**src/rtl/tb_config_pkg.sv**
```systemverilog
// Shared configuration constants for the core top level and its test harness.
package tb_config_pkg;
   localparam int DATA_WIDTH = 32;
endpackage

```
**src/rtl/core_status_pkg.sv**
```systemverilog
// Constants and enumerations shared by the end-of-test status monitor.
package core_status_pkg;
   import tb_config_pkg::*;

   localparam logic [31:0] UNIMP_INSTR = 32'hC000_1073;
   localparam logic [4:0]  GP_IDX      = 5'd3;

   typedef enum logic [1:0] {
      RUNNING = 2'b00,
      PASS    = 2'b01,
      FAIL    = 2'b10,
      TOUT    = 2'b11
   } status_e;

   typedef enum logic [1:0] {
      RUN     = 2'b00,
      DRAIN   = 2'b01,
      DONE    = 2'b10,
      TIMEOUT = 2'b11
   } mon_state_e;
endpackage

```
**src/rtl/watchdog_counter.sv**
```systemverilog
// Saturating 32-bit cycle counter with a terminal-count flag at TIMEOUT_CYCLES-1.
// A TIMEOUT_CYCLES of 0 keeps the flag permanently low.
module watchdog_counter #(
   parameter int unsigned TIMEOUT_CYCLES = 100000
) (
   input  logic        clk,
   input  logic        rst_n,
   input  logic        en,
   output logic [31:0] count,
   output logic        tc
);
   localparam logic [31:0] TC_VAL = 32'(TIMEOUT_CYCLES) - 32'd1;
   localparam bit          WD_ON  = (TIMEOUT_CYCLES != 0);

   logic [31:0] count_d;
   logic [31:0] count_q;

   always_comb begin
      count_d = count_q;
      if (en && (count_q != 32'hFFFF_FFFF)) begin
         count_d = count_q + 32'd1;
      end else begin
         count_d = count_q;
      end
   end

   always_ff @(posedge clk) begin
      if (!rst_n) begin
         count_q <= 32'd0;
      end else begin
         count_q <= count_d;
      end
   end

   assign count = count_q;
   assign tc    = WD_ON && (count_q == TC_VAL);
endmodule

```
**src/rtl/core_status_monitor.sv**
```systemverilog
// End-of-test monitor: catches unimp in decode, drains the pipeline, shadows gp
// and publishes a frozen pass/fail/timeout result to the test interface.
module core_status_monitor
   import core_status_pkg::*;
#(
   parameter int          DATA_WIDTH     = tb_config_pkg::DATA_WIDTH,
   parameter int unsigned DRAIN_CYCLES   = 3,
   parameter int unsigned TIMEOUT_CYCLES = 100000
) (
   input  logic                  clk,
   input  logic                  rst_n,
   input  logic                  id_valid,
   input  logic [31:0]           id_instr,
   input  logic                  wb_we,
   input  logic [4:0]            wb_rd,
   input  logic [DATA_WIDTH-1:0] wb_data,
   output logic                  core_halt,
   output logic                  io_coreDone,
   output logic [DATA_WIDTH-1:0] io_gpRegVal,
   output logic [DATA_WIDTH-1:0] io_check_res,
   output logic [31:0]           io_cycles
);
   localparam logic [31:0] DRAIN_LOAD = 32'(DRAIN_CYCLES) - 32'd1;

   mon_state_e            state_q, state_d;
   logic [31:0]           drain_cnt_q, drain_cnt_d;
   logic [DATA_WIDTH-1:0] gp_q, gp_d;
   logic [DATA_WIDTH-1:0] check_res_q, check_res_d;
   logic                  halt_q, halt_d;
   logic                  done_q, done_d;
   logic                  detect, active, gp_wr, wd_tc;
   status_e               final_st;

   // Status in the top two bits; a fail carries gp>>1, the riscv-tests test number.
   function automatic logic [DATA_WIDTH-1:0] encode_result(input status_e st,
                                                          input logic [DATA_WIDTH-1:0] gp);
      logic [DATA_WIDTH-1:0] r;
      r = '0;
      r[DATA_WIDTH-1 -: 2] = st;
      if (st == FAIL) begin
         r[DATA_WIDTH-3:0] = gp[DATA_WIDTH-2:1];
      end else begin
         r[DATA_WIDTH-3:0] = '0;
      end
      return r;
   endfunction

   assign detect = id_valid && (id_instr == UNIMP_INSTR);
   assign active = (state_q == RUN) || (state_q == DRAIN);
   assign gp_wr  = active && wb_we && (wb_rd == GP_IDX);

   watchdog_counter #(
      .TIMEOUT_CYCLES(TIMEOUT_CYCLES)
   ) u_watchdog (
      .clk  (clk),
      .rst_n(rst_n),
      .en   (active),
      .count(io_cycles),
      .tc   (wd_tc)
   );

   always_comb begin
      state_d     = state_q;
      drain_cnt_d = drain_cnt_q;
      check_res_d = check_res_q;
      gp_d        = gp_wr ? wb_data : gp_q;
      final_st    = (gp_d == DATA_WIDTH'(1)) ? PASS : FAIL;
      case (state_q)
         RUN: begin
            if (detect) begin
               state_d     = DRAIN;
               drain_cnt_d = DRAIN_LOAD;
            end else if (wd_tc) begin
               state_d     = TIMEOUT;
               check_res_d = encode_result(TOUT, gp_d);
            end else begin
               state_d = RUN;
            end
         end
         DRAIN: begin
            // The result uses gp_d so a write landing on this very edge counts.
            if (drain_cnt_q == 32'd0) begin
               state_d     = DONE;
               check_res_d = encode_result(final_st, gp_d);
            end else begin
               drain_cnt_d = drain_cnt_q - 32'd1;
            end
         end
         DONE:    state_d = DONE;
         TIMEOUT: state_d = TIMEOUT;
         default: state_d = RUN;
      endcase
      halt_d = (state_d != RUN);
      done_d = (state_d == DONE) || (state_d == TIMEOUT);
   end

   always_ff @(posedge clk) begin
      if (!rst_n) begin
         state_q     <= RUN;
         drain_cnt_q <= 32'd0;
         gp_q        <= '0;
         check_res_q <= '0;
         halt_q      <= 1'b0;
         done_q      <= 1'b0;
      end else begin
         state_q     <= state_d;
         drain_cnt_q <= drain_cnt_d;
         gp_q        <= gp_d;
         check_res_q <= check_res_d;
         halt_q      <= halt_d;
         done_q      <= done_d;
      end
   end

   assign core_halt    = halt_q;
   assign io_coreDone  = done_q;
   assign io_gpRegVal  = gp_q;
   assign io_check_res = check_res_q;
endmodule

```
**config.mk**
```make
export PLATFORM = asap7
export DESIGN_NAME = core_status_monitor
export DESIGN_NICKNAME = d
export VERILOG_FILES = /design/src/rtl/tb_config_pkg.sv /design/src/rtl/core_status_pkg.sv /design/src/rtl/watchdog_counter.sv /design/src/rtl/core_status_monitor.sv
export SDC_FILE = /design/constraint.sdc
export NUM_CORES = 1
export LEC_CHECK = 0
export BUFFER_PORTS_ARGS = -buffer_cell BUFx2_ASAP7_75t_R
export CORE_UTILIZATION = 45
export CORNER = TC
export DETAILED_ROUTE_END_ITERATION = 7
export GPL_ROUTABILITY_DRIVEN = 0
export PLACE_DENSITY = 0.71
export SYNTH_ARGS = -nofsm -noshare
export SYNTH_HDL_FRONTEND = slang
export SYNTH_SLANG_ARGS = --single-unit
```
**constraint.sdc**
```tcl
# times in ps, capacitances in fF
create_clock -name clk -period 350 [get_ports clk]
set_input_delay 35 -clock clk [delete_from_list [all_inputs] [get_ports clk]]
set_output_delay 35 -clock clk [all_outputs]
set_load 3 [all_outputs]
```
[After elaboration in Yosys (flattened, before gate mapping)]
Cells that the tools add are included.
Cells by class
  reduce and logical (&&, ||, !) cells: 12
  add/subtract/negate cells: 2
  eq/ne operators: 16
  multiplexer cells: 14
Operators by type and width (count)
  2-to-1 mux 32 bit: 6
  one-hot mux 32 bit (2 select lines): 2
  adder 32 x 1 -> 32 bit, second input constant: 1
  equality test 32 x 1 -> 1 bit, second input constant: 1
  equality test 32 x 17 -> 1 bit, second input constant: 1
  equality test 32 bit, second input constant: 1
  zero test 32 bit: 1
  inequality test 32 bit, second input constant: 1
  subtractor 32 x 1 -> 32 bit, second input constant: 1
  2-to-1 mux 30 bit: 1
  equality test 2 bit, second input constant: 5
  2-to-1 mux 2 bit: 4
  one-hot mux 2 bit (4 select lines): 1
  inequality test 2 bit, second input constant: 3
  equality test 5 x 2 -> 1 bit, second input constant: 1
  logical AND 1 bit: 4
  inequality test 2 x 1 -> 1 bit, second input constant: 2
  AND reduction 4 bit: 1
  nonzero test 2 bit: 2
  AND reduction 3 bit: 1
  equality test 2 x 1 -> 1 bit, second input constant: 1
  zero test 2 bit: 1
  logical OR 1 bit: 2
Word-level totals
  input port bits: 73
  output and inout port bits: 98
  register bits after elaboration: 132

[Logic depth before layout (Yosys ltp)]
Gate-level depths: netlist of run 1.
  word-level depth: 11
  gate-level depth with buffers: 10

[Hierarchy]
Synthesis of run 1 repeated with hierarchy kept, for this count alone.
Second synthesis, totals
  cells, all modules: 836
  area total of the unflattened synthesis: 102.191 um^2
Modules (own cells, without submodules)
  core_status_monitor: instances 1, cells each 589, area an instance 72.404 um^2
  watchdog_counter: instances 1, cells each 247, area an instance 29.787 um^2

[Worst setup path after synthesis of run 1]
OpenSTA, ideal clock, no wires.
  path kind: register -> register
  start: reg drain_cnt_q[1]
  end: reg state_q[1]
  library setup time: 17.5 ps
  path slack: -2.2 ps
  period minus slack after synthesis: 352.2 ps
  arrival: 334.7 ps
  stages on the path, launching flop included: 9
  cell sequence: DFFHQNx1 > AND5x2 > AND5x2 > AND5x2 > OR2x2 > BUFx6f > OA21x2 > BUFx6f > OA21x2
Between the ends
  cells in the longest elaborated chain, start to end: 3
RTL lines
  start: declaration: RTL line core_status_monitor.sv:26  | logic [31:0] drain_cnt_q, drain_cnt_d;
  start signal: assignment: RTL line core_status_monitor.sv:107  | drain_cnt_q <= drain_cnt_d;
  zero test 32 bit: RTL line core_status_monitor.sv:82  | if (drain_cnt_q == 32'd0) begin
  2-to-1 mux 2 bit: RTL line core_status_monitor.sv:82
  one-hot mux 2 bit (4 select lines): RTL line core_status_monitor.sv:68  | case (state_q)
  end signal: assignment: RTL line core_status_monitor.sv:106  | state_q <= state_d;
  end: declaration: RTL line core_status_monitor.sv:25  | mon_state_e state_q, state_d;
No other way between the ends.
A chain may end at the register's enable or synchronous reset.

[Final worst setup path of run 1]
  start: reg drain_cnt_q[7]
  end: reg drain_cnt_q[18]
Between the ends
  cells in the longest elaborated chain, start to end: 3
  elaborated cells on any way between the ends: 6
  classes of those cells: add/sub (1); eq/ne (1); mux (2); reduce/logical (2)
RTL lines (RTL line)
  subtractor 32 x 1 -> 32 bit / zero test 32 bit (equally long branches): core_status_monitor.sv:86, core_status_monitor.sv:82
  2-to-1 mux 32 bit / inequality test 2 bit (equally long branches)
  one-hot mux 32 bit (2 select lines) / AND reduction 3 bit (equally long branches)
Parallel ways exist; a longest one is shown, timed or not. The select of a mux whose other input is x is not followed.

==> results of run 1 <==
[stage by stage]
step / total power (W) / hold WS (ps) / worst slack, ps / instances
6_report: 0.000979 / 2.19 / 6.93 / 1212
5_1_grt: 0.000999 / -0.288 / 0.483 / 1212
4_1_cts: 0.000980 / 0.106 / 7.23 / 1200
3_5_place_dp: 0.000510 / 68.5 / 5.47 / 1136
3_3_place_gp: 0.000510 / 68.7 / 8.62 / 1136
2_1_floorplan: 0.000488 / 54.4 / 2.44 / 849
[cells in the final DEF, fill, tap and decap left out, types with 2 or more instances in the layout]
cell / netlist / layout
OA21x2: 24 / 24
AO221x1: 3 / 3
INVx6: 0 / 2
DFFHQNx1: 131 / 131
XNOR2x2: 4 / 4
NOR2x1: 32 / 32
AND5x2: 3 / 3
OA31x2: 7 / 7
CKINVDCx5p33: 0 / 2
BUFx2: 46 / 214
OR4x1: 17 / 17
AO32x1: 4 / 4
INVx1: 133 / 133
OR5x1: 12 / 12
OA211x2: 105 / 105
OR2x2: 11 / 11
AND4x1: 28 / 28
BUFx3: 10 / 60
OAI21x1: 22 / 22
AO21x1: 49 / 48
BUFx6f: 3 / 7
INVx5: 0 / 2
AND3x1: 41 / 41
NAND3x1: 3 / 3
AOI21x1: 11 / 11
OR3x1: 20 / 20
AO21x2: 9 / 10
AND2x2: 49 / 49
AOI221x1: 2 / 2
INVx3: 0 / 3
BUFx10: 0 / 17
NAND2x1: 51 / 51
AND5x1: 11 / 11
AOI22x1: 2 / 2
BUFx4f: 0 / 3
[sequential cells by signal, summed over array words and instances (netlist names)]
| register | count |
|---|---|
| state_q | 2 |
| io_check_res | 32 |
| core_halt | 1 |
| u_watchdog.count | 32 |
| drain_cnt_q | 32 |
| io_gpRegVal | 32 |
[logic make-up after synthesis]
family          count (synthesis)  share of synthesized area
xor+xnor                        5                    0.00787
simple gates                  278                      0.255
buf+inv                       194                      0.103
flops                         131                      0.368
compound gates                241                      0.266
[what timing repair did]
item / 4_1_cts / 5_1_grt
hold buffers: 32 / 12
gates resized for setup: 0 / 1
setup endpoints to repair: 0 / 1
hold endpoints to repair: 32 / 12
[power by group]
| group | internal [W] | switching, W | total (W) |
|---|---|---|---|
| registers | 0.000447 | 0.00000185 | 0.000449 |
| clock network | 0.000273 | 0.000203 | 0.000475 |
| logic | 0.0000279 | 0.0000267 | 0.0000547 |
[metal layers]
layer | wire length, um | vias to the layer above | part of all wire | GRT usage
M1 | - | 3451 | - | -
M2 | 938 | 4529 | 0.38 | 0.230
M3 | 1150 | 539 | 0.46 | 0.186
M6 | 0 | 0 | 0 | 0
M4 | 251 | 130 | 0.10 | 0.0324
M7 | 0 | - | 0 | 0
M5 | 137 | 0 | 0.055 | 0.0381
[area by class of cell]
| class | count | area (um^2) | share of cell area |
|---|---|---|---|
| Sequential cell | 131 | 38.2 | 0.294 |
| Tap cell | 110 | 3.21 | 0.0247 |
| Clock inverter | 10 | 1.65 | 0.0127 |
| Multi-Input combinational cell | 524 | 54.9 | 0.422 |
| Inverter | 134 | 5.88 | 0.0452 |
| Timing Repair Buffer | 281 | 21.9 | 0.168 |
| Clock buffer | 22 | 4.36 | 0.0335 |
[worst max-delay path: cells and delay by family (launching register included)]
kind | cells | cell delay [ps]
compound gates | 2 | 59
buf+inv | 1 | 41
flops | 1 | 68
simple gates | 4 | 158
[worst max-delay path by stage]
stage / from / end / slack (ps) / cells past startpoint
after detailed placement: drain_cnt_q[7] / drain_cnt_q[18] / 5 / 7
after floorplan: u_watchdog.count[2] / u_watchdog.count[10] / 2 / 7
final: drain_cnt_q[7] / drain_cnt_q[18] / 7 / 7
after global routing: drain_cnt_q[7] / drain_cnt_q[18] / 0.5 / 7
after global placement: drain_cnt_q[7] / drain_cnt_q[18] / 9 / 7
after CTS: drain_cnt_q[7] / drain_cnt_q[18] / 7 / 7
==> summary.md, run 1 <==
| Metric | Value |
|---|---|
| Final Cell Area | 130 um^2 |
| Die W | 17.2 um |
| FF+latch count, synth | 131 |
| Slew headroom | 0.563 |
| Final worst path period need | roughly 340 ps |
| Synthesis Warnings | 1 |
| Die area | 295 um^2 |
| Top cells by area, synth | DFFHQNx1, OA211x2, INVx1 |
| CTS Root Cell | BUFx4 |
| Seq/Total Area, Yosys | 0.368 |
| Fin crit share | 0.980 |
| Total GRT Usage | 0.0991 |
| Critical-path cell list | AND4x1 -> AND5x2 -> AND5x2 -> OR2x2 -> BUFx3 -> OA31x2 -> OA21x2 |
| Core region area | approximately 220 um^2 |
| First-pass DRT Iterations | 4 |
| Max FO, Critical Path | 22 |
| Total number of vias | 8,649 |
| Worst vdd ir | 0.00300 V |
| Kind of critical path | reg2reg |
| CTS buffer count | 17 |
| ANT cells | 0 |
| Clock transition at path regs | 19 ps |
| Leak | 146 nW |
| Die H | 17.2 um |
| DR iter-0 viols | 231 |
| Most numerous cell in the Yosys netlist | INVx1 |
| Worst reg2reg path depth | 7 |
| CP Launch Type | flip-flop |
| PD cells | roughly 7500 mW/mm^2 |
| Syn-to-layout area delta | 25.4% |
| Top post-synthesis cells by count | INVx1, DFFHQNx1, OA211x2 |
| First-pass GRT wire length | 3.86 mm |
| Fillers | 1,156 |
| Vias/cell | 7.14 |
| I/O pin total | roughly 170 |
| Worst Skew | between 6 and 7 ps |
| Cell taking the most area after synthesis | DFFHQNx1 |
| Hold Startpoint | rst_n |
| Post-synth top area share | 0.368 |
| H-tree Lvls | 4 |
| Crit path largest cell delay | 68 ps |
| Maximum clock rate | 2910 MHz |
| Hold endpoint | u_watchdog.count[0] |
| Max-Cap Viols | 0 |
| Vias in the first global route | about 8.0k |
| Synthesized instance count | around 850 |
| CTS sink cnt | 131 |
| Top cell by count, worst path | AND5x2 |
| Slack of the worst reg-to-reg path | 7 ps |
| WP data required | around 420 ps |
| Worst-margin pin slew | ~140 ps |
| Number of routed nets with antenna violations | 0 |
| Clk buf depth | 2 |
| Status | finished, final reports clean |
| Final Hold Fails | 0 |
| Setup Fix Bufs, Post-CTS | 0 |
| Distinct cells, synth | 35 |
| Routed WL per cell | 2.04 um |
| Fin. max-slew vios | 0 |
| Hold crit path type | in2reg |
| WP data arrival | 413 ps |
| Insertion delay to the later sink of the worst-skew pair | ~86 ps |
| Routed WL | 2.47 mm |
| RSZ-0062 raised after global routing | no |
| Post-layout util | 0.579 |
| CP max stage cell | DFFHQNx1 |
| Post-synthesis area per instance | 0.122 um^2 |
| Syn Nets | 922 |
| Post-DP HPWL | 1.84 mm |
| Hold path cells | 3 |
| Total negative setup slack | 0 ps |
| CTS tree | done |
| Share of layout cells above drive strength 1 | 0.481 |
| Initial Util | 0.462 |
| Setup violators final | 0 |
| Placed inst area | 121 um^2 |
| Dominant synthesized flop cell | DFFHQNx1 |
| Reg2reg end | drain_cnt_q[18] |
| Overflow after GRT | 0 |
| Largest net degree at the start of global routing | 40 |
| Nets@finish | 1,162 |
| Setup crit end kind | flip-flop |
| Synth Cell Area | 104 um^2 |
| DRC Markers | 0 |
| Row count | 55 |
| I/O Buffers | 170 |
| Worst reg2reg startpoint | drain_cnt_q[7] |
| Post-synth ARST share | 0 |
Note: power is estimated with default switching activity, not from simulation.
==> run 2: changes to the inputs <==
ABC_AREA = 1   (was unset)
BUFFER_PORTS_ARGS = -buffer_cell BUFx4_ASAP7_75t_R   (was -buffer_cell BUFx2_ASAP7_75t_R)
CTS_CLUSTER_DIAMETER = 50   (was unset)
==> summary.md, run 2 <==
| Metric | Value |
|---|---|
| Post-synthesis area per instance | 0.120 um^2 (-1.7%) |
| Synthesized instance count | 962 (+13%) |
| Routed WL per cell | 1.85 um (-9.1%) |
| Total GRT Usage | 0.0912 (-0.00789) |
| Core region area | 255 um^2 (+13%) |
| Post-synth ARST share | 0 (unchanged) |
| Insertion delay to the later sink of the worst-skew pair | 85 ps (about the same) |
| Fin. max-slew vios | 0 (unchanged) |
| Initial Util | 0.454 (-0.00839) |
| Final std cells w/o fill | 1,293 (+6.7%) |
| Dominant synthesized flop cell | DFFHQNx1 |
| Most frequent cells in the layout | BUFx4, NAND2x1, INVx1 |
| Row count | 59 (+7.3%) |
| FF+latch count, synth | 131 (unchanged) |
| Place WS | 0.955 ps (-4.51 ps) |
| Distinct cells, synth | 29 (-17%) |
| Clk buf depth | 2 (unchanged) |
| Slew headroom | 0.502 (-0.0606) |
| I/O Buffers | 170 (unchanged) |
| Fin crit share | 0.956 (-0.0244) |
| Final Hold Fails | 0 (unchanged) |
| Leak | 157 nW (+7.6%) |
| Share of layout cells above drive strength 1 | 0.307 (-0.174) |
| Setup crit end kind | flip-flop |
| Commonest non-fill, non-tap cell in the layout | BUFx4 |
| Synthesis Warnings | 1 (unchanged) |
| CTS tree | done |
| Final worst path period need | 335 ps (-8.56 ps) |
| Kind of critical path | reg2reg |
| Max-Cap Viols | 0 (unchanged) |
| Largest net degree at the start of global routing | 75 (+88%) |
| First-pass GRT wire length | 3.85 mm (-0.28%) |
| Vias in the first global route | 7,894 (-1.6%) |
| Post-DP HPWL | 1.88 mm (+2.0%) |
| PD cells | 7290 mW/mm^2 (-3.2%) |
| Total negative setup slack | 0 ps (unchanged) |
| Routed WL | 2.40 mm (-3.0%) |
| Placed cells | 1,259 (+11%) |
| Max FO, Critical Path | 32 (+45%) |
| Clock transition at path regs | 15 ps (-4 ps) |
| CTS Root Cell | BUFx4 |
| CTS sink cnt | 131 (unchanged) |
| Die W | 18.0 um (+4.9%) |
| DR iter-0 viols | 142 (-39%) |
| Post-layout util | 0.564 (-0.0149) |
| Die area | 325 um^2 (+10%) |
| Pwr Total | 0.00105 W (+6.9%) |
| Syn Nets | 1,035 (+12%) |
| Status | finished, final reports clean |
| I/O pin total | 171 (unchanged) |
| RSZ-0062 raised after global routing | no |
| Top cells by area, synth | DFFHQNx1, NAND2x1, OAI21x1 |
| Number of routed nets with antenna violations | 0 (unchanged) |
| Total number of vias | 8,466 (-2.1%) |
| H-tree Lvls | 4 (unchanged) |
| Most numerous cell in the Yosys netlist | NAND2x1 |
| Hold crit path type | in2reg |
| Worst Skew | 5.81 ps (-1.18 ps) |
| Die H | 18.0 um (+4.9%) |
| Post-synth top area share | 0.331 (-0.0375) |
| Worst-margin pin slew | 159 ps (+19.4 ps) |
| Syn-to-layout area delta | 24.4% |
| WP data arrival | 403 ps (-10 ps) |
| Top post-synthesis cells by count | NAND2x1, INVx1, DFFHQNx1 |
| Setup violators final | 0 (unchanged) |
| CP Launch Type | flip-flop |
| Worst vdd ir | 0.00436 V (+45%) |
| Vias/cell | 6.55 (-8.2%) |
| First-pass DRT Iterations | 4 (unchanged) |
| ANT cells | 0 (unchanged) |
| CTS buffer count | 17 (unchanged) |
| Synth Cell Area | 116 um^2 (+11%) |
| DRC Markers | 0 (unchanged) |
| Setup ws final | 15.5 ps (+8.56 ps) |
| WP data required | 418 ps (about the same) |
| Nets@finish | 1,235 (+6.3%) |
| Overflow after GRT | 0 (unchanged) |
| Seq/Total Area, Yosys | 0.331 (-0.0375) |
| Maximum clock rate | 2990 MHz (+2.6%) |
| Cell taking the most area after synthesis | DFFHQNx1 |
==> run 2: changes by cell type after synthesis, sizes merged, moves of 12 or more <==
cell	before	now
NAND2	51	148
AND2	49	63
AND5	14	0
AO21	58	32
BUF	60	47
OR3	20	7
OAI21	22	83
NOR2	32	107
AOI21	11	53
OR5	12	0
NAND3	3	47
OA211	105	1
==> run 2: timing repair <==
item                                   4_1_cts  5_1_grt
gates resized for setup                      1        1
setup endpoints to repair                    1        3
setup buffers                                0        1
hold buffers                                 1        0
endpoints found under the hold margin        8        0
pin swaps                                    0        1
==> run 2: layout make-up <==
cell class / instances / area, um^2
Fill cell: 1348 / 111
Multi-Input combinational cell: 646 / 66.8
Sequential cell: 131 / 38.2
Timing Repair Buffer: 228 / 22.9
Inverter: 138 / 6.08
Clock buffer: 23 / 5.16
Tap cell: 118 / 3.44
Clock inverter: 9 / 1.12
==> run 2: kinds of logic (layout without fill, tap and decap cells) <==
family          count (synthesis)  in the layout  share of synthesized area
simple gates                  447            447                      0.379
compound gates                186            186                      0.181
flops                         131            131                      0.331
buf+inv                       185            398                     0.0914
xor+xnor                       13             13                     0.0181
==> run 2: worst paths after layout <==
kind | startpoint | end | slack [ps] | depth (start not counted)
worst max-delay path | state_q[1] | io_check_res[30] | 15 | 12
worst min-delay path | wb_data[0] | io_gpRegVal[0] | 7 | 5
worst max register to register | state_q[1] | io_check_res[30] | 15 | 12
worst min register to register | u_watchdog.count[22] | u_watchdog.count[22] | 65 | 1
==> run 2: where the power goes <==
part / internal [W] / leakage, nW / total [W] / switching (W)
Combinational: 0.0000328 / 120 / 0.0000698 / 0.0000369
Clock: 0.000327 / 9.00 / 0.000530 / 0.000203
Sequential: 0.000447 / 28.7 / 0.000447 / 0.000000674
Total: 0.000806 / 157 / 0.00105 / 0.000240
==> run 2: worst max-delay path, stage by stage (launching register included) <==
cell      delay, ps
DFFHQNx1         68
NAND2x1          25
NOR2x1           20
BUFx6f           43
NAND3x1          28
NAND2x1          19
NOR2x1           16
NAND2x1          12
NOR2x1           14
NAND2x1          18
INVx1            15
AOI21x1          13
AOI21x1          15
==> run 2: per-layer routing <==
metal	vias up	wire, um	track usage
M7	-	0	0
M6	0	0	0
M5	2	60	0.0225
M4	87	218	0.0296
M3	410	1130	0.180
M2	4508	985	0.214
M1	3459	-	-
==> run 2: through the flow <==
step           hold slack (ps)  instance area [um^2]
2_1_floorplan             54.6                   116
3_3_place_gp              61.3                   137
3_5_place_dp              62.4                   137
4_1_cts                   4.46                   144
5_1_grt                   5.05                   144
6_report                  6.78                   144
==> run 3: changes to the inputs <==
CORE_MARGIN = 3   (was unset)
==> summary.md, run 3 (synthesized netlist as in run 2, its figures left out) <==
| Metric | Value |
|---|---|
| Post-DP HPWL | 2.24 mm (+19%) |
| Final worst path period need | 347 ps (+12.1 ps) |
| Setup crit end kind | flip-flop |
| H-tree Lvls | 4 (unchanged) |
| DRC Markers | 0 (unchanged) |
| Overflow after GRT | 0 (unchanged) |
| Fin. max-slew vios | 0 (unchanged) |
| Syn-to-layout area delta | 23.5% |
| Total number of vias | 8,424 (-0.50%) |
| DR iter-0 viols | 148 (+4.2%) |
| Critical-path cell list | NAND2x1 -> NOR2x2 -> NAND2x2 -> NOR2x2 -> NAND2x2 -> NOR2x2 -> AOI21x1 -> AOI21x1 -> BUFx10 -> OAI21x1 -> AOI21x1 |
| I/O Buffers | 170 (unchanged) |
| Final std cells w/o fill | 1,279 (-1.1%) |
| Hold crit path type | in2reg |
| WP data arrival | 418 ps (+16 ps) |
| CP Launch Type | flip-flop |
| RSZ-0062 raised after global routing | no |
| First-pass GRT wire length | 4.25 mm (+10%) |
| Row count | 58 (-1.7%) |
| Slew headroom | 0.592 (+0.0903) |
| First-pass DRT Iterations | 6 (+2) |
| Max FO, Critical Path | 47 (+47%) |
| CP max stage cell | DFFHQNx1 |
| Maximum clock rate | 2880 MHz (-3.5%) |
| Status | finished, final reports clean |
| Delay-heaviest family, CP | simple AND/OR/NAND/NOR gates |
| PD cells | 7420 mW/mm^2 (+1.9%) |
| CTS sink cnt | 131 (unchanged) |
| Nets@finish | 1,224 (-0.89%) |
| Setup violators final | 0 (unchanged) |
| Routed WL per cell | 2.18 um (+17%) |
| Worst-margin pin slew | 130 ps (-28.9 ps) |
| I/O pin total | 171 (unchanged) |
| CTS Root Cell | BUFx4 |
| Cell-internal power | 0.000828 W (+2.7%) |
| Die area | 485 um^2 (+49%) |
| Clock network power share | 0.512 (+0.006) |
| Final Hold Fails | 0 (unchanged) |
| Number of routed nets with antenna violations | 0 (unchanged) |
| CTS buffer count | 17 (unchanged) |
| WP data required | 422 ps (+4 ps) |
| Die H | 22.0 um (+22%) |
| Core region area | 250 um^2 (-1.7%) |
| Largest net degree at the start of global routing | 65 (-13%) |
| Placed inst area | 136 um^2 (-0.62%) |
| CTS tree | done |
| Worst vdd ir | 0.00390 V (-11%) |
| Worst Skew | 6.49 ps (+0.683 ps) |
| Placed cells | 1,248 (-0.87%) |
| Clock transition at path regs | 18 ps (+2 ps) |
| Kind of critical path | reg2reg |
| Crit path largest cell delay | 62 ps (-6 ps) |
| Total negative setup slack | 0 ps (unchanged) |
| Initial Util | 0.461 (+0.00782) |
| Final Cell Area | 143 um^2 (-0.72%) |
| Insertion delay to the later sink of the worst-skew pair | 85 ps (about the same) |
| Fin crit share | 0.990 (+0.0346) |
| Leak | 156 nW (-1.0%) |
| Total GRT Usage | 0.0690 (-0.0222) |
| Commonest non-fill, non-tap cell in the layout | BUFx4 |
| Share of layout cells above drive strength 1 | 0.301 (-0.00629) |
| ANT cells | 0 (unchanged) |
| Most frequent cells in the layout | BUFx4, NAND2x1, INVx1 |
| Vias in the first global route | 7,817 (-0.98%) |
| Die W | 22.0 um (+22%) |
| Clk buf depth | 2 (unchanged) |
| Vias/cell | 6.59 (+0.59%) |
| Routed WL | 2.78 mm (+16%) |
| Combinational share of power | 0.065 (-0.002) |
| Net Sw Frac | 0.218 (-0.0119) |
| Max-Cap Viols | 0 (unchanged) |
| Sequential Power Share | 0.423 (-0.004) |
| Buf+Inv Stages, Crit Path | 1 (-1) |
| Switching power | 0.000230 W (-4.1%) |
run 3: power by group through the flow:
| stage | Sequential (W) | Combinational, W | Clock [W] |
|---|---|---|---|
| 2_1_floorplan | 0.000462 | 0.0000376 | 0 |
| 3_3_place_gp | 0.000462 | 0.0000691 | 0 |
| 3_5_place_dp | 0.000462 | 0.0000692 | 0 |
| 4_1_cts | 0.000448 | 0.0000696 | 0.000546 |
| 5_1_grt | 0.000447 | 0.0000718 | 0.000563 |
| 6_report | 0.000448 | 0.0000689 | 0.000542 |
run 3: what timing repair did:
action                                  4_1_cts  5_1_grt
hold buffers                                  0        0
endpoints found under the setup margin        1        7
gates resized for setup                       1        2
setup buffers                                 0        0
run 3: layout make-up:
cell class,count,area (um^2)
timing repair buffer,217,22.0
clock inverter,7,0.598
inverter,138,6.08
clock buffer,24,5.60
multi-input combinational,646,66.8
fill,1383,108
tap,116,3.38
sequential,131,38.2
run 3: final timing paths:
kind,startpoint,to,slack [ps],cells after the start
setup / recovery,drain_cnt_q[5],io_check_res[2],3,11
hold / removal,rst_n,u_watchdog.count[22],1,3
setup reg to reg,drain_cnt_q[5],io_check_res[2],3,11
hold reg to reg,u_watchdog.count[31],u_watchdog.count[31],64,1
run 3: routing by layer:
layer	part of all wire	up-vias	track usage	routed length [um]
M1	-	3436	-	-
M2	0.39	4462	0.150	1070
M3	0.44	429	0.127	1220
M4	0.13	97	0.0406	365
M5	0.045	0	0.0209	124
M6	0	0	0	0
M7	0	-	0	0
run 3: worst min-delay path, cell delays in order:
cell	delay (ps)
BUFx4	38
OAI21x1	15
AOI21x1	9
run 3: per-stage QoR:
step           power, W  utilization  worst slack, ps  hold slack, ps
3_5_place_dp   0.000531        0.545            -5.18            64.0
2_1_floorplan  0.000500            -             6.57            54.6
4_1_cts         0.00106        0.570             7.30            3.04
3_3_place_gp   0.000531        0.545           -0.104            64.0
6_report        0.00106        0.570             3.37            1.13
5_1_grt         0.00108        0.570            0.389           0.608
